The PDK used here is ASAP7 with modified .lib files: the timing, capacitance and power values were changed, while the .lef, .gds and wire RC files are unchanged. All results below are for the modified .lib, and differ from what the original PDK gives.

==> src/rtl/johnson_seq_ctrl.sv <==
// Purpose : step-gated Johnson ring sequencer; runs N full rotations, drains to zero on stop, self-heals illegal states
// Latency : start sampled at edge N -> busy from N+1; a step sampled in RUN moves q at that same edge
// Backpr. : none; the ring advances only on step (RUN) or unconditionally while draining
//
// Ports:
//   clk, reset          rising-edge clock, asynchronous active-high reset
//   start, stop, step   run request (IDLE only), orderly stop (RUN only), ring advance strobe (RUN only)
//   rounds              full rotations per run, latched on start (0 behaves as 1)
//   q, phase            registered ring state and its combinational phase index
//   busy, done, err     running/draining, one-cycle completion pulse, sticky illegal-state flag
module johnson_seq_ctrl #(
  parameter int WIDTH = 4,
  parameter int CNT_W = 8,
  parameter int PH_W  = 3
) (
  input  logic             clk,
  input  logic             reset,
  input  logic             start,
  input  logic             stop,
  input  logic             step,
  input  logic [CNT_W-1:0] rounds,
  output logic [WIDTH-1:0] q,
  output logic [PH_W-1:0]  phase,
  output logic             busy,
  output logic             done,
  output logic             err
);

  typedef enum logic [1:0] {S_IDLE, S_RUN, S_DRAIN, S_DONE} state_t;

  // Last state of the rotation (1 followed by zeros); stepping from it wraps to all-zero.
  localparam logic [WIDTH-1:0] LAST_Q = {1'b1, {(WIDTH-1){1'b0}}};

  state_t           state, state_nx;
  logic [WIDTH-1:0] q_nx, q_step, thermo, thermo_inc;
  logic [CNT_W-1:0] round_cnt, round_cnt_nx, round_cnt_inc;
  logic [CNT_W-1:0] rounds_l, rounds_l_nx;
  logic             err_nx, legal, wrap;
  logic [PH_W-1:0]  pop;

  always_comb begin
    q_step = {q[WIDTH-2:0], ~q[WIDTH-1]};
    // Folding a 1..10..0 pattern onto 0..01..1 lets one check cover both
    // legal halves: a low-aligned run of ones has no bit in common with itself plus one.
    thermo     = q[WIDTH-1] ? ~q : q;
    thermo_inc = thermo + WIDTH'(1);
    legal      = ((thermo & thermo_inc) == '0);
    wrap       = (q == LAST_Q);
    round_cnt_inc = round_cnt + CNT_W'(1);
  end

  always_comb begin
    pop = '0;
    for (int i = 0; i < WIDTH; i++) begin
      pop = pop + PH_W'(q[i]);
    end
    // Second half of the rotation counts down from 2*WIDTH as the ones shift out.
    phase = q[WIDTH-1] ? (PH_W'(2*WIDTH) - pop) : pop;
  end

  always_comb begin
    state_nx     = state;
    q_nx         = q;
    round_cnt_nx = round_cnt;
    rounds_l_nx  = rounds_l;
    err_nx       = err;
    if (!legal) begin
      // Corruption recovery outranks every other transition and never signals done.
      q_nx     = '0;
      state_nx = S_IDLE;
      err_nx   = 1'b1;
    end else begin
      case (state)
        S_IDLE: begin
          if (start) begin
            rounds_l_nx  = (rounds == '0) ? CNT_W'(1) : rounds;
            round_cnt_nx = '0;
            state_nx     = S_RUN;
          end
        end
        S_RUN: begin
          if (step) begin
            q_nx = q_step;
            if (wrap) begin
              round_cnt_nx = round_cnt_inc;
            end
            // The final wrap wins over a coincident stop.
            if (wrap && (round_cnt_inc == rounds_l)) begin
              state_nx = S_DONE;
            end else if (stop) begin
              state_nx = S_DRAIN;
            end
          end else if (stop) begin
            state_nx = (q == '0) ? S_DONE : S_DRAIN;
          end
        end
        S_DRAIN: begin
          q_nx = q_step;
          if (q_step == '0) begin
            state_nx = S_DONE;
          end
        end
        S_DONE: begin
          state_nx = S_IDLE;
        end
        default: begin
          state_nx = S_IDLE;
        end
      endcase
    end
  end

  always_ff @(posedge clk or posedge reset) begin
    if (reset) begin
      state     <= S_IDLE;
      q         <= '0;
      round_cnt <= '0;
      rounds_l  <= '0;
      err       <= 1'b0;
    end else begin
      state     <= state_nx;
      q         <= q_nx;
      round_cnt <= round_cnt_nx;
      rounds_l  <= rounds_l_nx;
      err       <= err_nx;
    end
  end

  assign busy = (state == S_RUN) || (state == S_DRAIN);
  assign done = (state == S_DONE);

endmodule

==> config.mk <==
export PLATFORM = asap7
export DESIGN_NAME = johnson_seq_ctrl
export DESIGN_NICKNAME = d
export VERILOG_FILES = /design/src/rtl/johnson_seq_ctrl.sv
export SDC_FILE = /design/constraint.sdc
export NUM_CORES = 1
export LEC_CHECK = 0
export ABC_AREA = 1
export BC_NLDM_LIB_FILES = /design/modified/asap7sc7p5t_AO_RVT_FF_nldm_211120.lib /design/modified/asap7sc7p5t_INVBUF_RVT_FF_nldm_220122.lib /design/modified/asap7sc7p5t_OA_RVT_FF_nldm_211120.lib /design/modified/asap7sc7p5t_SIMPLE_RVT_FF_nldm_211120.lib /design/modified/asap7sc7p5t_SEQ_RVT_FF_nldm_220123.lib
export BUFFER_PORTS_ARGS = -buffer_cell BUFx2_ASAP7_75t_R
export CORE_UTILIZATION = 59
export CORNER = BC
export DETAILED_ROUTE_END_ITERATION = 16
export GPL_ROUTABILITY_DRIVEN = 0
export PLACE_DENSITY = 0.82
export REMOVE_ABC_BUFFERS = 1
export SYNTH_ARGS = -nofsm -noshare
export SYNTH_HDL_FRONTEND = slang
export SYNTH_SLANG_ARGS = --single-unit
==> constraint.sdc <==
# times in ps, capacitances in fF
create_clock -name clk -period 205 [get_ports clk]
set_input_delay 51.25 -clock clk [delete_from_list [all_inputs] [get_ports clk]]
set_output_delay 51.25 -clock clk [all_outputs]
set_load 1 [all_outputs]
==> asap7_excerpts/config.mk <==
# Some lines of asap7/config.mk
# The design's config.mk overrides what is set with ?=.
export DONT_USE_CELLS          = *x1p*_ASAP7* *xp*_ASAP7*
export DONT_USE_CELLS          += SDF* ICG*
export MIN_ROUTING_LAYER       ?= M2
export MIN_CLK_ROUTING_LAYER   ?= M4
export MAX_ROUTING_LAYER       ?= M7
==> asap7_excerpts/tech.lef <==
# Some lines of asap7/lef/asap7_tech_1x_201209.lef
LAYER M2
  TYPE ROUTING ;
  DIRECTION HORIZONTAL ;
  WIDTH 0.018 ;
  PITCH 0.045 0.036 ;
END M2
LAYER M3
  TYPE ROUTING ;
  DIRECTION VERTICAL ;
  PITCH 0.036 ;
  WIDTH 0.018 ;
END M3
LAYER M4
  TYPE ROUTING ;
  DIRECTION HORIZONTAL ;
  PITCH 0.048 ;
  WIDTH 0.024 ;
END M4
LAYER M5
  TYPE ROUTING ;
  DIRECTION VERTICAL ;
  PITCH 0.048 ;
  WIDTH 0.024 ;
END M5
LAYER M6
  TYPE ROUTING ;
  DIRECTION HORIZONTAL ;
  PITCH 0.064 ;
  WIDTH 0.032 ;
END M6
LAYER M7
  TYPE ROUTING ;
  DIRECTION VERTICAL ;
  PITCH 0.064 ;
  WIDTH 0.032 ;
  TYPE ROUTING ;
  DIRECTION VERTICAL ;
END M7
# Some lines of asap7/lef/asap7sc7p5t_28_R_1x_220121a.lef
SITE asap7sc7p5t
  CLASS CORE ;
  SIZE 0.054 BY 0.270 ;
END asap7sc7p5t
==> asap7_excerpts/setRC.tcl <==
# Some lines of asap7/setRC.tcl
# kohm/um and fF/um, for estimates until the routed wires are extracted.
set_layer_rc -layer M2 -resistance 4.62311E-02 -capacitance 1.84542E-01
set_layer_rc -layer M3 -resistance 3.63251E-02 -capacitance 1.53955E-01
set_layer_rc -layer M4 -resistance 2.03083E-02 -capacitance 1.89434E-01
set_layer_rc -layer M5 -resistance 1.93005E-02 -capacitance 1.71593E-01
set_layer_rc -layer M6 -resistance 1.18619E-02 -capacitance 1.76146E-01
set_layer_rc -layer M7 -resistance 1.25311E-02 -capacitance 1.47030E-01
set_wire_rc -signal -resistance 3.23151E-02 -capacitance 1.73323E-01
set_wire_rc -clock -resistance 5.13971E-02 -capacitance 1.44549E-01
==> asap7_excerpts/modified/cells.lib <==
/* modified .lib: these are not the original PDK's values */
/* An excerpt, not the whole library; the values are the modified ones that the flow read. Cells:
   for some kinds of gate, the type with the most instances after synthesis of run 1. Some cells of
   the worst setup path after layout of run 1 are included. Some of that path's arcs have their
   delay table, with only the index points near the path's slews and loads. The other tables are
   samples, cut to their first index points. Units and nominal conditions, the same in each file,
   are given once. Other cells, attributes and tables are omitted. */
/* /design/modified/asap7sc7p5t_AO_RVT_FF_nldm_211120.lib (modified) */
library (asap7sc7p5t_AO_RVT_FF_nldm_211120) {
  delay_model : table_lookup;
  capacitive_load_unit (1,ff);
  leakage_power_unit : "1pW";
  time_unit : "1ps";
  voltage_unit : "1V";
  nom_voltage : 0.77;
  lu_table_template (delay_template_7x7_x1) {
    variable_1 : input_net_transition;
    variable_2 : total_output_net_capacitance;
  }
  cell (AO21x1_ASAP7_75t_R) {
    area : 0.08748;
    leakage_power () {
      value : 105.799;
    }
    pin (Y) {
      direction : output;
      function : "(A1 * A2) + (B)";
      timing () {
        related_pin : "A1";
        timing_sense : positive_unate;
        timing_type : combinational;
        cell_rise (delay_template_7x7_x1) {
          index_1 ("20, 40");
          index_2 ("0.72, 1.44, 2.88");
          values ( \
            "14.7787, 17.1173, 21.2622", \
            "16.8082, 19.1762, 23.3717" \
          );
        }
      }
    }
    pin (A1) {
      direction : input;
      capacitance : 0.570407;
    }
    pin (A2) {
      direction : input;
      capacitance : 0.583439;
    }
    pin (B) {
      direction : input;
      capacitance : 0.583706;
    }
  }
}
/* /design/modified/asap7sc7p5t_INVBUF_RVT_FF_nldm_220122.lib (modified) */
library (asap7sc7p5t_INVBUF_RVT_FF_nldm_211120) {
  lu_table_template (delay_template_7x7_x1) {
    variable_1 : input_net_transition;
    variable_2 : total_output_net_capacitance;
  }
  cell (BUFx2_ASAP7_75t_R) {
    area : 0.0729;
    leakage_power () {
      value : 154.822;
    }
    pin (Y) {
      direction : output;
      function : "A";
      timing () {
        related_pin : "A";
        timing_sense : positive_unate;
        timing_type : combinational;
        cell_rise (delay_template_7x7_x1) {
          index_1 ("5, 10, 20");
          index_2 ("1.44, 2.88");
          values ( \
            "8.21312, 9.69331", \
            "9.2, 10.6764", \
            "10.9489, 12.4161" \
          );
        }
      }
    }
    pin (A) {
      direction : input;
      capacitance : 0.398159;
    }
  }
  cell (INVx1_ASAP7_75t_R) {
    area : 0.04374;
    leakage_power () {
      value : 61.3185;
    }
    pin (Y) {
      direction : output;
      function : "!A";
      timing () {
        related_pin : "A";
        timing_sense : negative_unate;
        timing_type : combinational;
        cell_rise (delay_template_7x7_x1) {
          index_1 ("5, 10");
          index_2 ("0.72, 1.44");
          values ( \
            "4.11845, 5.68443", \
            "5.29046, 7.01793" \
          );
        }
      }
    }
    pin (A) {
      direction : input;
      capacitance : 0.704227;
    }
  }
}
/* /design/modified/asap7sc7p5t_OA_RVT_FF_nldm_211120.lib (modified) */
library (asap7sc7p5t_OA_RVT_FF_nldm_211120) {
  lu_table_template (delay_template_7x7_x1) {
    variable_1 : input_net_transition;
    variable_2 : total_output_net_capacitance;
  }
  cell (OAI21x1_ASAP7_75t_R) {
    area : 0.11664;
    leakage_power () {
      value : 124.541;
    }
    pin (Y) {
      direction : output;
      function : "(!A1 * !A2) + (!B)";
      timing () {
        related_pin : "A1";
        timing_sense : negative_unate;
        timing_type : combinational;
        cell_rise (delay_template_7x7_x1) {
          index_1 ("5, 10, 20");
          index_2 ("0.72, 1.44, 2.88");
          values ( \
            "8.69147, 10.8756, 15.1016", \
            "10.4077, 12.5576, 16.7964", \
            "13.2718, 15.9309, 20.4715" \
          );
        }
      }
    }
    pin (A1) {
      direction : input;
      capacitance : 1.27639;
    }
    pin (A2) {
      direction : input;
      capacitance : 1.11129;
    }
    pin (B) {
      direction : input;
      capacitance : 1.42026;
    }
  }
}
/* /design/modified/asap7sc7p5t_SIMPLE_RVT_FF_nldm_211120.lib (modified) */
library (asap7sc7p5t_SIMPLE_RVT_FF_nldm_250407) {
  lu_table_template (delay_template_7x7) {
    variable_1 : input_net_transition;
    variable_2 : total_output_net_capacitance;
  }
  power_lut_template (power_template_7x7) {
    variable_1 : input_transition_time;
    variable_2 : total_output_net_capacitance;
  }
  cell (AND3x1_ASAP7_75t_R) {
    area : 0.08748;
    cell_leakage_power : 141.216;
    leakage_power () {
      value : 141.216;
    }
    pin (Y) {
      direction : output;
      function : "(A * B * C)";
      timing () {
        related_pin : "A";
        timing_sense : positive_unate;
        timing_type : combinational;
        cell_rise (delay_template_7x7) {
          index_1 ("5, 10");
          index_2 ("0.72, 1.44");
          values ( \
            "17.6378, 20.5044", \
            "19.044, 21.8946" \
          );
        }
      }
    }
    pin (A) {
      direction : input;
      capacitance : 0.58799;
    }
    pin (B) {
      direction : input;
      capacitance : 0.551202;
    }
    pin (C) {
      direction : input;
      capacitance : 0.580875;
    }
  }
  cell (NAND2x1_ASAP7_75t_R) {
    area : 0.08748;
    cell_leakage_power : 103.692;
    leakage_power () {
      value : 103.692;
    }
    pin (Y) {
      direction : output;
      function : "(!A) + (!B)";
    }
    pin (A) {
      direction : input;
      capacitance : 0.809235;
    }
    pin (B) {
      direction : input;
      capacitance : 0.810412;
    }
  }
  cell (NAND2x2_ASAP7_75t_R) {
    area : 0.1458;
    pin (Y) {
      direction : output;
      function : "(!A) + (!B)";
      timing () {
        related_pin : "B";
        timing_sense : negative_unate;
        timing_type : combinational;
        cell_rise (delay_template_7x7) {
          index_1 ("20, 40");
          index_2 ("5.76, 11.52");
          values ( \
            "17.5922, 25.4823", \
            "23.1778, 32.4255" \
          );
        }
      }
    }
    pin (A) {
      direction : input;
      capacitance : 1.57432;
    }
    pin (B) {
      direction : input;
      capacitance : 1.66632;
    }
  }
  cell (NOR2x1_ASAP7_75t_R) {
    area : 0.08748;
    cell_leakage_power : 71.5617;
    leakage_power () {
      value : 71.5617;
    }
    pin (Y) {
      direction : output;
      function : "(!A * !B)";
      timing () {
        related_pin : "A";
        timing_sense : negative_unate;
        timing_type : combinational;
        cell_rise (delay_template_7x7) {
          index_1 ("5, 10, 20");
          index_2 ("0.72, 1.44, 2.88");
          values ( \
            "5.01103, 6.40619, 9.13493", \
            "5.91112, 7.35081, 10.0932", \
            "7.07073, 8.78723, 11.8345" \
          );
        }
      }
      internal_power () {
        related_pin : "B";
        rise_power (power_template_7x7) {
          index_1 ("5, 10");
          index_2 ("0.72, 1.44, 2.88");
          values ( \
            "0.751782, 0.769156, 0.783129", \
            "0.732466, 0.746874, 0.765861" \
          );
        }
      }
    }
    pin (A) {
      direction : input;
      capacitance : 0.784397;
    }
    pin (B) {
      direction : input;
      capacitance : 0.795017;
    }
  }
  cell (OR5x1_ASAP7_75t_R) {
    area : 0.11664;
    cell_leakage_power : 140.364;
    leakage_power () {
      value : 140.364;
    }
    pin (Y) {
      direction : output;
      function : "(A) + (B) + (C) + (D) + (E)";
      timing () {
        related_pin : "A";
        timing_sense : positive_unate;
        timing_type : combinational;
        cell_rise (delay_template_7x7) {
          index_1 ("5, 10");
          index_2 ("0.72, 1.44");
          values ( \
            "8.12579, 9.57759", \
            "9.15545, 10.6071" \
          );
        }
      }
    }
    pin (A) {
      direction : input;
      capacitance : 0.419832;
    }
    pin (B) {
      direction : input;
      capacitance : 0.386634;
    }
    pin (C) {
      direction : input;
      capacitance : 0.385151;
    }
    pin (D) {
      direction : input;
      capacitance : 0.385451;
    }
    pin (E) {
      direction : input;
      capacitance : 0.41562;
    }
  }
  cell (TIEHIx1_ASAP7_75t_R) {
    area : 0.04374;
    cell_leakage_power : 1.09835;
    leakage_power () {
      value : 1.09835;
    }
    pin (H) {
      direction : output;
      function : "1";
    }
  }
  cell (XOR2x2_ASAP7_75t_R) {
    area : 0.16038;
    cell_leakage_power : 197.15;
    leakage_power () {
      value : 197.15;
    }
    pin (Y) {
      direction : output;
      function : "(A * !B) + (!A * B)";
      timing () {
        related_pin : "A";
        timing_sense : non_unate;
        timing_type : combinational;
        cell_rise (delay_template_7x7) {
          index_1 ("5, 10");
          index_2 ("1.44, 2.88, 5.76");
          values ( \
            "15.9602, 17.7464, 20.7871", \
            "16.974, 18.7631, 21.8032" \
          );
        }
      }
      internal_power () {
        related_pin : "B";
        rise_power (power_template_7x7) {
          index_1 ("5, 10");
          index_2 ("1.44, 2.88");
          values ( \
            "1.01078, 1.02134", \
            "1.00121, 1.0139" \
          );
        }
      }
    }
    pin (A) {
      direction : input;
      capacitance : 0.746869;
    }
    pin (B) {
      direction : input;
      capacitance : 0.811305;
    }
  }
}
/* /design/modified/asap7sc7p5t_SEQ_RVT_FF_nldm_220123.lib (modified) */
library (asap7sc7p5t_SEQ_RVT_FF_nldm_220123) {
  lu_table_template (delay_template_7x7) {
    variable_1 : input_net_transition;
    variable_2 : total_output_net_capacitance;
  }
  power_lut_template (passive_power_template_7x1) {
    variable_1 : input_transition_time;
  }
  cell (DFFASRHQNx1_ASAP7_75t_R) {
    area : 0.37908;
    leakage_power () {
      value : 463.331;
    }
    pin (QN) {
      direction : output;
      function : "IQN";
      timing () {
        related_pin : "CLK";
        timing_sense : non_unate;
        timing_type : rising_edge;
        cell_fall (delay_template_7x7) {
          index_1 ("10, 20");
          index_2 ("2.88, 5.76, 11.52");
          values ( \
            "32.3573, 38.8097, 49.2183", \
            "34.2364, 40.6891, 51.0959" \
          );
        }
      }
    }
    pin (CLK) {
      direction : input;
      capacitance : 0.523278;
      internal_power () {
        when : "(!D * !RESETN * !SETN * !QN)";
        rise_power (passive_power_template_7x1) {
          index_1 ("5, 10, 20");
          values ( \
            "0.277635, 0.273618, 0.269727" \
          );
        }
      }
    }
    pin (D) {
      direction : input;
      capacitance : 0.648366;
    }
    pin (RESETN) {
      direction : input;
      capacitance : 0.835025;
    }
    pin (SETN) {
      direction : input;
      capacitance : 1.21104;
    }
    ff (IQN,IQNN) {
      clear : "!SETN";
      clocked_on : "CLK";
      next_state : "!D";
      preset : "!RESETN";
    }
  }
}
(results with the modified .lib)
### After elaboration in Yosys (flattened, before gate mapping)

Index checks and enable logic that the tools add are counted.

* register bits after elaboration: 23
* latch bits: 0
* memory bits (writable): 0
* memory bits (read-only): 0
* bits of input ports: 13
* output and inout port bits: 10
* logic and storage cells: 59
* memories: 0

* add/subtract/negate cells: 6
* multiply operators: 0
* div/mod/pow operators: 0
* $lt $le $gt $ge: 0
* eq/ne operators: 14
* shifts and indexed selects: 0
* muxes and demuxes: 19
* bitwise operators: 3
* reduce and logical (&&, ||, !) cells: 12

Operators by type and width (number)
* 8-bit 2-to-1 mux: 4
* 8-bit one-hot mux with 2 select lines: 1
* 2-bit 2-to-1 mux: 7
* 4-bit logical NOT: 3
* 4-bit 2-to-1 mux: 3
* 3-bit != test (second input constant): 3
* 8-bit by 1-bit adder with 8-bit output (second input constant): 1
* 8-bit equality test: 1
* 8-bit logical NOT: 1
* 4-bit != test (second input constant): 2
* 2-bit one-hot mux with 4 select lines: 1
* 4-bit one-hot mux with 2 select lines: 1
* 2-bit != test (second input constant): 3
* 5-bit AND reduction: 1
* 4-bit by 1-bit adder with 4-bit output (second input constant): 1
* 4-bit AND: 1
* 2-bit equality test (second input constant): 2
* 4-bit equality test (second input constant): 1
* 4-bit NOT: 1
* 4-bit AND reduction: 1
* 2-bit by 1-bit adder with 3-bit output: 1
* 3-bit by 1-bit adder with 3-bit output: 1
* 3-bit 2-to-1 mux: 1
* 3-bit by 1-bit != test with 1-bit output (second input constant): 1
* other kinds (11): 11

### Logic depth before layout (Yosys ltp)

Gate-level depths: netlist of run 1.

* depth in word-level cells: 7
* gate-level depth with buffers: 14

### Worst setup path before layout of run 1

OpenSTA, ideal clock, no wires.

* path kind: input-to-reg
* start point: in start
* end point: reg round_cnt[0]
* library setup time: 9.7 ps
* arrival: 163.6 ps
* required time: 195.3 ps
* path slack: 31.8 ps
* stages: 8
* buffers on the path: 0
* cell sequence: INVx1 -> OR3x1 -> OA21x2 -> AOI211x1 -> NAND2x2 -> NOR2x1 -> NOR2x1 -> INVx2

* word-level cells in the longest chain between the ends: 2

RTL lines
* start: declaration: RTL line 18 `input logic start,`
* 2-bit != test (no source line)
* 5-bit AND reduction (no source line)
* end signal: assignment: RTL line 123 `round_cnt <= round_cnt_nx;`
* end: declaration: RTL line 36 `logic [CNT_W-1:0] round_cnt, round_cnt_nx, round_cnt_inc;`

Every way passes these cells.
A chain may end at the register's enable or synchronous reset.

### Worst setup path in the final report of run 1

* start point: reg q[1]
* end point: out phase[1]

* word-level cells in the longest chain between the ends: 5

RTL lines
* start: declaration: RTL line 22 `output logic [WIDTH-1:0] q,`
* start signal: assignment: RTL line 122 `q <= q_nx;`
* 1-bit by 1-bit adder with 2-bit output (*): RTL line 55 `pop = pop + PH_W'(q[i]);`
* 2-bit by 1-bit adder with 3-bit output (*): RTL line 55
* 3-bit by 1-bit adder with 3-bit output (*): RTL line 55
* 1-bit by 3-bit subtractor with 3-bit output: RTL line 58 `phase = q[WIDTH-1] ? (PH_W'(2*WIDTH) - pop) : pop;`
* 3-bit 2-to-1 mux (*): RTL line 58
* end: declaration: RTL line 23 `output logic [PH_W-1:0] phase,`

Mark *: on every way between the ends. The rest lies on a longest branch, timed or not.

### Use of the excerpt's cells after synthesis of run 1

Cells by type
* NOR2x1: number 57, total area 4.986 um^2
* INVx1: number 32, total area 1.400 um^2
* DFFASRHQNx1: number 23, total area 8.719 um^2
* XOR2x2: number 14, total area 2.245 um^2
* AO21x1: number 14, total area 1.225 um^2
* NAND2x1: number 9, total area 0.787 um^2
* AND3x1: number 5, total area 0.437 um^2
* BUFx2: number 5, total area 0.364 um^2
* OR5x1: number 4, total area 0.467 um^2
* NAND2x2: number 3, total area 0.437 um^2
* OAI21x1: number 3, total area 0.350 um^2
* TIEHIx1: number 1, total area 0.044 um^2
* types not in the excerpt (14): number 38, total area 4.738 um^2
* total: number 208, total area 26.200 um^2

### Slew, load and delay along the final worst setup path of run 1

With extracted wires. A load is pins plus wire; the timer also models wire resistance, so a delay can differ from the table's value at that load.

* path kind: reg-to-output
* clock arrival at the launching flip-flop: 22.4 ps

Arcs
* DFFASRHQNx1: timing arc CLK to QN, transitions rise to fall, input wire delay 0.0 ps, input slew 19.4 ps, fanout 4, load 4.17 fF, arc delay 36.8 ps, output arrival 59.2 ps
* NAND2x2: timing arc B to Y, transitions fall to rise, input wire delay 0.4 ps, input slew 23.4 ps, fanout 6, load 5.77 fF, arc delay 18.3 ps, output arrival 77.9 ps
* AO21x1: timing arc A1 to Y, transitions rise to rise, input wire delay 0.4 ps, input slew 24.5 ps, fanout 1, load 0.74 fF, arc delay 15.3 ps, output arrival 93.6 ps
* XOR2x2: timing arc A to Y, transitions rise to rise, input wire delay 0.1 ps, input slew 8.2 ps, fanout 1, load 0.43 fF, arc delay 15.4 ps, output arrival 109.0 ps
* BUFx2: timing arc A to Y, transitions rise to rise, input wire delay 0.0 ps, input slew 4.1 ps, fanout 1, load 1.16 fF, arc delay 7.7 ps, output arrival 116.7 ps

* arrival: 116.8 ps
* required time: 153.8 ps
* path slack: 36.9 ps

(results with the modified .lib)
==> flow_metrics.env, run 1 <==
export IMPL_hp_class="reg -> reg"
export IMPL_relSlewSlack=0.603
export IMPL_clock_latency_ps=22
export IMPL_crit_buf_inv=1
export IMPL_cts_root_buf="BUFx2"
export IMPL_grt_start_max_net_pins=24
export IMPL_syn_area_sq_um=26.2
export IMPL_die_h_um=8.66
export IMPL_synthArstFlopShare=1.00
export IMPL_worst_endpoint_arrival_ps=117
export IMPL_fin_skew_ps=1.99
export IMPL_clkTransAtPathRegs_ps=19
export IMPL_hold_path_startpoint="round_cnt[7]"
export IMPL_r2r_end="state[0]"
export IMPL_regArea_sq_um=8.72
export IMPL_slew_violations=0
export IMPL_vias_per_cell=5.47
export IMPL_fin_crit_ps=168
export IMPL_synth_area_per_cell_sq_um=0.126
export IMPL_clock_sinks=23
export IMPL_wl_m4_um=22
export IMPL_cts_buffers=3
export IMPL_leakage_nw=25.8
export IMPL_required_ps=154
export IMPL_io_buffers=22
export IMPL_hold_end="round_cnt[7]"
export IMPL_crit_chain="NAND2x2 > AO21x1 > XOR2x2 > BUFx2"
export IMPL_synthCells=208
export IMPL_row_count=24
export IMPL_grt_overflow=0
export IMPL_nFillCells=239
export IMPL_cts_tree="built"
export IMPL_synth_seq_cells=23
export IMPL_n_antenna_cell=0
export IMPL_yosysSeqAreaShare=0.333
export IMPL_vias=1641
export IMPL_grt_usage=0.0671
export IMPL_chipWidth_um=8.66
export IMPL_path_max_fanout=6
export IMPL_multiInputGateArea_sq_um=14.8
export IMPL_htreeDepth=1
export IMPL_synth_cell_types=26
export IMPL_p_per_area_nw_per_um2=37600
export IMPL_slowest_stage="DFFASRHQNx1"
export IMPL_dr_wl_m3_um=194
export IMPL_drt_iter0_drc=7
export IMPL_crit_path_start_kind="flop"
export IMPL_crit_type="reg -> out"
export IMPL_status="completed"
export IMPL_cts_setup_buffers=0
export IMPL_r2r_setup_slack_ps=45
export IMPL_drive_gt1_frac=0.274
export IMPL_hpwl_um=313
export IMPL_routedWlPerCell_um=1.26
export IMPL_setup_slack_ps=36.9
export IMPL_cts_resized_gates=0
export IMPL_dieArea_sq_um=75.0
export IMPL_fin_setup_tns_ps=0
export IMPL_areaGrowthSynthToFinish_pct=14.5
export IMPL_first_global_vias=1571
export IMPL_r2r_start="round_cnt[0]"
export IMPL_dpl_worst_slack_ps=47.2
export IMPL_drt_pass1_iter_count=2
export IMPL_ff2ff_path_depth=10
export IMPL_fin_crit_sh=0.820
export IMPL_synth_main_ff_cell="DFFASRHQNx1"
export IMPL_nets=266
export IMPL_hold_buffers=0
export IMPL_io_pins=23
export IMPL_clk_path_buf_depth=2
export IMPL_finalWirelength_um=379
export IMPL_drc=0
export IMPL_hold_violations=0
export IMPL_ir_worst_vdd_mv=6.47
export IMPL_drv_cap=0
export IMPL_grt_pass1_wl_um=658
export IMPL_antenna_left=0
export IMPL_worst_path_dominant_cell_family="flip-flops"
export IMPL_drt_m2_wl_um=150
export IMPL_tightest_slew_ps=127
export IMPL_fmax_mhz=5950
export IMPL_max_stage_delay_ps=37
export IMPL_rsz0062_at_grt="false"
export IMPL_coreArea_sq_um=42.7
export IMPL_initial_core_util=0.614
export IMPL_ys_warn_count=1
export IMPL_end_kind="output port"
export IMPL_finalSetupViolations=0
export IMPL_hold_depth=1
## cells in the final DEF, fill, tap and decap left out, drive strengths merged
cell and instances:
BUF 27, OR4 1, AND3 5, AOI21 2, TIEHI 23, NOR2 60
OR3 1, DFFASRHQN 23, AOI211 1, OR5 4, OA21 3, NOR3 8
OR2 1, XOR2 14, NAND2 12, INV 42, OAI21 3, AO21 14
XNOR2 6, AND2 2
## cells in the mapped netlist (2+ instances only)
cell type	number	area, sq um
AO21x1	14	1.22
AOI21x1	2	0.233
OAI21x1	3	0.350
OA21x2	3	0.306
NAND2x2	3	0.437
NOR2x1	57	4.99
OR5x1	4	0.467
XNOR2x2	6	0.962
AND2x2	2	0.175
BUFx2	5	0.365
NOR3x1	8	1.28
INVx1	32	1.40
DFFASRHQNx1	23	8.72
AND3x1	5	0.437
NAND2x1	9	0.787
XOR2x2	14	2.25
INVx2	7	0.408
NOR2x2	3	0.437
## kinds of logic (layout without fill, tap and decap cells)
kind of cell           after synthesis  after routing  synth area share
AO/OA/AOI/OAI                       23             23            0.0874
AND/OR/NAND/NOR                     94             94             0.354
buffers and inverters               47             69             0.101
flip-flops                          23             23             0.333
other                                1             23           0.00167
XOR/XNOR                            20             20             0.122
## sequential cells by signal, indices dropped and copies added (netlist names)
name and cells:
err 1, q 4, round_cnt 8, rounds_l 8, state 2
## per-layer routing
| layer | up-vias | track usage | share of wire |
|---|---|---|---|
| M3 | 63 | 0.139 | 0.51 |
| M1 | 692 | - | - |
| M6 | 0 | 0 | 0 |
| M4 | 12 | 0.0180 | 0.058 |
| M7 | - | 0 | 0 |
| M2 | 874 | 0.146 | 0.40 |
| M5 | 0 | 0.0217 | 0.029 |
## per-stage QoR
step	util	total power, mW	cell area [sq um]	hold WS, ps	std cells
after floorplan	-	0.933	26.5	28.2	224
final	0.703	1.13	30.0	30.0	300
after global routing	0.703	1.18	30.0	31.6	300
after CTS	0.703	1.14	30.0	30.1	300
after global placement	0.696	1.05	29.7	29.1	296
after detailed placement	0.696	1.06	29.7	30.2	296
## how the worst max path moves through the flow
stage               slack (ps)          from  cells past startpoint           end
floorplan                   32         start                      8  round_cnt[0]
global route                32          q[1]                      4      phase[1]
detailed placement          47  round_cnt[0]                     10      state[0]
finish                      37          q[1]                      4      phase[1]
CTS                         37          q[1]                      4      phase[1]
global placement            49  round_cnt[0]                     10      state[0]
## area by class of cell
class,count,area share
clock buffer,3,0.00729
clock inverter,1,0.00194
inverter,41,0.0676
multi-input combinational,137,0.493
sequential,23,0.291
tap,48,0.0467
tie,23,0.0335
timing repair buffer,24,0.0593
## report_power, final
| group | switching, mW | internal [mW] | total, mW |
|---|---|---|---|
| sequential | 0.0767 | 0.200 | 0.277 |
| clock | 0.0521 | 0.0260 | 0.0781 |
| combinational | 0.382 | 0.391 | 0.773 |
Note: power is estimated with default switching activity, not from simulation.
==> run 2, diff against run 1 <==
- CORE_UTILIZATION: 59 -> 53
- PLACE_DENSITY: 0.82 -> 0.78
- clock period: 205 -> 150 ps (I/O delays scaled with it)
(results with the modified .lib)
==> run 2 against run 1 <==
Sequential share of layout area fell by 1.4 points; core utilization fell by 3.2 points; register-to-register slack got worse by 41 ps; first-iteration DRC count did not move; die area rose by 8.7%; sequential power rose by 27%; combinational power rose by 58%; highest routed layer unchanged.
==> flow_metrics.env, run 2 (synthesized netlist as in run 1, its figures left out) <==
export IMPL_clock_sinks=23
export IMPL_place_area_sq_um=30.8
export IMPL_layout_commonest_cell="NOR2x1"
export IMPL_finalWirelength_um=417
export IMPL_coreArea_sq_um=47.0
export IMPL_status="completed"
export IMPL_slowest_stage="DFFASRHQNx1"
export IMPL_io_pins=23
export IMPL_leakage_nw=29.0
export IMPL_instances_no_fill=317
export IMPL_layout_common_cells="56 x NOR2x1, 32 x INVx1, 24 x BUFx2, 23 x DFFASRHQNx1, 23 x TIEHIx1"
export IMPL_first_global_vias=1706
export IMPL_hp_class="in -> async"
export IMPL_required_ps=113
export IMPL_crit_type="reg -> out"
export IMPL_hpwl_um=350
export IMPL_fin_skew_ps=2.33
export IMPL_nFillCells=261
export IMPL_areaGrowthSynthToFinish_pct=20.3
export IMPL_grt_overflow=0
export IMPL_fmax_mhz=6750
export IMPL_vias_per_cell=5.51
export IMPL_chipWidth_um=9.03
export IMPL_max_stage_delay_ps=36
export IMPL_rsz0062_at_grt="true"
export IMPL_final_cell_area_sq_um=31.5
export IMPL_grt_start_max_net_pins=24
export IMPL_initial_core_util=0.557
export IMPL_antenna_left=0
export IMPL_crit_path_start_kind="flop"
export IMPL_drt_iter0_drc=7
export IMPL_htreeDepth=1
export IMPL_fin_setup_tns_ps=0
export IMPL_row_count=25
export IMPL_r2r_start="q[0]"
export IMPL_reg_top3="round_cnt (8), rounds_l (8), q (4)"
export IMPL_tightest_slew_ps=50.6
export IMPL_drv_cap=0
export IMPL_routedWlPerCell_um=1.32
export IMPL_dieArea_sq_um=81.5
export IMPL_fin_crit_sh=0.987
export IMPL_clock_latency_ps=23
export IMPL_die_h_um=9.03
export IMPL_fin_crit_ps=148
export IMPL_n_antenna_cell=0
export IMPL_path_max_fanout=5
export IMPL_worst_endpoint_arrival_ps=111
export IMPL_drt_pass1_iter_count=3
export IMPL_grt_usage=0.0692
export IMPL_clk_path_buf_depth=2
export IMPL_drive_gt1_frac=0.318
export IMPL_nets=281
export IMPL_vias=1747
export IMPL_critPathLaunch="q[0]"
export IMPL_drc=0
export IMPL_cts_root_buf="BUFx2"
export IMPL_ir_worst_vdd_mv=9.84
export IMPL_dp_cells=309
export IMPL_clkTransAtPathRegs_ps=20
export IMPL_relSlewSlack=0.842
export IMPL_end_kind="output port"
export IMPL_cts_tree="built"
export IMPL_p_per_area_nw_per_um2=53400
export IMPL_crit_chain="NAND2x2 > AO21x1 > XOR2x2 > BUFx3"
export IMPL_grt_pass1_wl_um=717
export IMPL_hold_violations=0
export IMPL_cts_buffers=3
export IMPL_slew_violations=0
export IMPL_finalSetupViolations=0
export IMPL_hold_buffers=0
export IMPL_io_buffers=22
==> run 2: cell count changes in the layout (fill, tap and decap cells not counted), sizes merged <==
cell | previous run | this run
BUF | 27 | 42
==> run 2: timing repair <==
item,4_1_cts,5_1_grt
resized for setup,0,3
endpoints found under the setup margin,1,6
setup buffers,2,2
pin swaps,1,0
==> run 2: final cells by class <==
| type | count | area, sq um | share of cell area |
|---|---|---|---|
| clock buffer | 3 | 0.219 | 0.00694 |
| clock inverter | 1 | 0.0583 | 0.00185 |
| tap | 50 | 1.46 | 0.0463 |
| sequential | 23 | 8.72 | 0.277 |
| multi-input combinational | 137 | 14.8 | 0.471 |
| tie | 23 | 1.01 | 0.0319 |
| timing repair buffer | 39 | 3.16 | 0.100 |
| inverter | 41 | 2.04 | 0.0648 |
==> run 2: power breakdown <==
part | internal [mW] | total, mW | switching [mW]
Combinational | 0.648 | 1.22 | 0.571
Clock | 0.0355 | 0.110 | 0.0741
Sequential | 0.274 | 0.353 | 0.0799
==> run 2: path summary, 6_finish.rpt <==
kind                           endpoint  slack (ps)  cells past startpoint
min                         rounds_l[1]          23                      3
min reg2reg                round_cnt[7]          30                      1
max                            phase[1]           2                      4
max in group asynchronous   rounds_l[5]         109                      3
min in group clk            rounds_l[3]          26                      2
max reg2reg                    state[0]           4                     11
==> run 2: critical path: cells and delay by family (launching register included) <==
family	cells	cell delay [ps]
DFF	1	36
buffers and inverters	1	7
and+or+nand+nor	1	14
xor gates and xnor gates	1	16
AOI/OAI and AO/OA	1	14
==> run 2: metrics by stage <==
stage          power [mW]   util  hold WS [ps]  setup WS, ps
3_3_place_gp         1.53  0.655          29.5          5.84
2_1_floorplan        1.28      -          28.2         -17.1
4_1_cts              1.67  0.664          26.0         0.112
6_report             1.68  0.670          22.7          1.89
3_5_place_dp         1.54  0.655          29.9          5.65
5_1_grt              1.75  0.670          22.9         -2.07
==> run 2: layer usage <==
| layer | routed length (um) | GRT usage |
|---|---|---|
| M4 | 28 | 0.0219 |
| M6 | 0 | 0 |
| M3 | 210 | 0.150 |
| M2 | 169 | 0.146 |
| M7 | 0 | 0 |
| M5 | 9 | 0.0158 |
==> run 3, diff against run 2 <==
--- a/config.mk
+++ b/config.mk
@@ -10,3 +10,5 @@
 export BUFFER_PORTS_ARGS = -buffer_cell BUFx2_ASAP7_75t_R
-export CORE_UTILIZATION = 53
+export CELL_PAD_IN_SITES_DETAIL_PLACEMENT = 0
+export CELL_PAD_IN_SITES_GLOBAL_PLACEMENT = 2
+export CORE_UTILIZATION = 35
 export CORNER = BC
@@ -14,3 +16,3 @@
 export GPL_ROUTABILITY_DRIVEN = 0
-export PLACE_DENSITY = 0.78
+export PLACE_DENSITY_LB_ADDON = 0.1
 export REMOVE_ABC_BUFFERS = 1
--- a/constraint.sdc
+++ b/constraint.sdc
@@ -4,2 +4,2 @@
 set_output_delay 37.5 -clock clk [all_outputs]
-set_load 1 [all_outputs]
+set_load 0.5 [all_outputs]
(results with the modified .lib)
==> run 3 against run 2 <==
Flip-flop and latch count did not move; non-clock buffer count grew 5; worst setup slack worse by 0.12 ps.
==> flow_metrics.env, run 3 (synthesized netlist as in run 1, its figures left out) <==
export IMPL_internal_power_mw=0.998
export IMPL_hold_violations=0
export IMPL_rsz0062_at_grt="true"
export IMPL_layout_common_cells="55 x NOR2x1, 32 x INVx1, 25 x BUFx2, 23 x DFFASRHQNx1, 23 x TIEHIx1"
export IMPL_power_frac_comb=0.734
export IMPL_leakage_nw=30.4
export IMPL_drt_iter0_drc=21
export IMPL_critPathLaunch="q[0]"
export IMPL_clock_latency_ps=23
export IMPL_fin_util=0.454
export IMPL_p_per_area_nw_per_um2=53100
export IMPL_grt_overflow=0
export IMPL_r2r_start="round_cnt[0]"
export IMPL_clk_path_buf_depth=2
export IMPL_fmax_mhz=6750
export IMPL_drv_cap=0
export IMPL_regArea_sq_um=8.72
export IMPL_pwr_share_clk=0.066
export IMPL_grt_usage=0.0534
export IMPL_clock_sinks=23
export IMPL_p_sw_frac=0.424
export IMPL_row_count=31
export IMPL_slew_violations=0
export IMPL_fin_skew_ps=2.35
export IMPL_antenna_left=0
export IMPL_hpwl_um=372
export IMPL_tightest_slew_ps=39.4
export IMPL_switchingPower_mw=0.733
export IMPL_status="completed"
export IMPL_dpl_worst_slack_ps=6.27
export IMPL_nets=286
export IMPL_routedWlPerCell_um=1.39
export IMPL_worst_endpoint_arrival_ps=111
export IMPL_cts_root_buf="BUFx2"
export IMPL_coreArea_sq_um=71.9
export IMPL_initial_core_util=0.365
export IMPL_htreeDepth=1
export IMPL_dieArea_sq_um=113
export IMPL_fin_crit_sh=0.988
export IMPL_cts_buffers=3
export IMPL_drive_gt1_frac=0.346
export IMPL_multiInputGateArea_sq_um=15.1
export IMPL_grt_start_max_net_pins=24
export IMPL_path_max_fanout=3
export IMPL_place_area_sq_um=31.1
export IMPL_areaGrowthSynthToFinish_pct=24.5
export IMPL_seq_power_share=0.200
export IMPL_finalWirelength_um=464
export IMPL_io_buffers=22
export IMPL_fin_crit_ps=148
export IMPL_layout_commonest_cell="NOR2x1"
export IMPL_reg_top3="round_cnt (8), rounds_l (8), q (4)"
export IMPL_final_cell_area_sq_um=32.6
export IMPL_clkTransAtPathRegs_ps=21
export IMPL_drt_pass1_iter_count=3
export IMPL_ir_worst_vdd_mv=11.1
export IMPL_crit_type="reg -> out"
export IMPL_hp_class="in -> async"
export IMPL_grt_pass1_wl_um=765
export IMPL_n_antenna_cell=0
export IMPL_chipWidth_um=10.7
export IMPL_vias_per_cell=5.19
export IMPL_cts_tree="built"
export IMPL_vias=1732
export IMPL_relSlewSlack=0.877
export IMPL_end_kind="output port"
export IMPL_drc=0
export IMPL_first_global_vias=1636
export IMPL_setup_slack_ps=1.77
export IMPL_die_h_um=10.7
export IMPL_nFillCells=428
export IMPL_power_mw=1.73
export IMPL_required_ps=113
export IMPL_io_pins=23
export IMPL_finalSetupViolations=0
export IMPL_crit_path_start_kind="flop"
export IMPL_fin_hold_ws_ps=25.6
export IMPL_hold_buffers=0
[run 3: cell types whose count changed in the layout (fill, tap and decap cells not counted)]
cell and change:
NOR2x2 +1, NAND2x2 +3, BUFx6f +2, NAND2x1 -3, BUFx3 +2, NOR2x1 -1, BUFx2 +1, INVx3 -1
INVx2 +1
[run 3: worst paths after layout]
path | cells after the start | slack (ps) | end
max in group asynchronous | 3 | 112 | rounds_l[7]
worst min register to register | 1 | 29 | round_cnt[7]
min in group clk | 2 | 26 | rounds_l[1]
worst min-delay path | 3 | 26 | round_cnt[2]
worst max-delay path | 5 | 2 | phase[1]
worst max register to register | 12 | 5 | state[0]
[run 3: area by class of cell]
| class | instances | share of cell area |
|---|---|---|
| clock buffers | 3 | 0.00671 |
| clock inverters | 1 | 0.00179 |
| inverters | 41 | 0.0621 |
| multi-input cells | 137 | 0.462 |
| flip-flops and latches | 23 | 0.267 |
| well taps | 62 | 0.0554 |
| tie cells | 23 | 0.0308 |
| repair buffers | 44 | 0.114 |
[run 3: critical path: stages (launching register included)]
cell,delay (ps)
DFFASRHQNx1,32
BUFx3,10
NOR2x2,6
AO21x1,16
XOR2x2,15
BUFx2,7
[run 3: through the flow]
step / setup TNS (ps) / cells
after global routing: -4.17 / 334
after CTS: 0 / 324
final: 0 / 334
after floorplan: -88.7 / 224
after detailed placement: 0 / 320
after global placement: 0 / 320
[run 3: power groups by stage]
| stage | clock, mW | combinational, mW | sequential, mW |
|---|---|---|---|
| 3_3_place_gp | 0 | 1.19 | 0.356 |
| 5_1_grt | 0.122 | 1.34 | 0.355 |
| 3_5_place_dp | 0 | 1.19 | 0.357 |
| 6_report | 0.113 | 1.27 | 0.347 |
| 2_1_floorplan | 0 | 0.895 | 0.372 |
| 4_1_cts | 0.116 | 1.20 | 0.352 |
[run 3: what timing repair did]
item,4_1_cts,5_1_grt
gates resized for setup,1,4
endpoints found under the setup margin,1,9
pin swaps,1,9
setup buffers,0,10
[run 3: routing by layer]
layer / global-route usage / wire, um
M6: 0 / 0
M7: 0 / 0
M4: 0.0123 / 22
M3: 0.107 / 225
M2: 0.124 / 203
M5: 0.0158 / 12
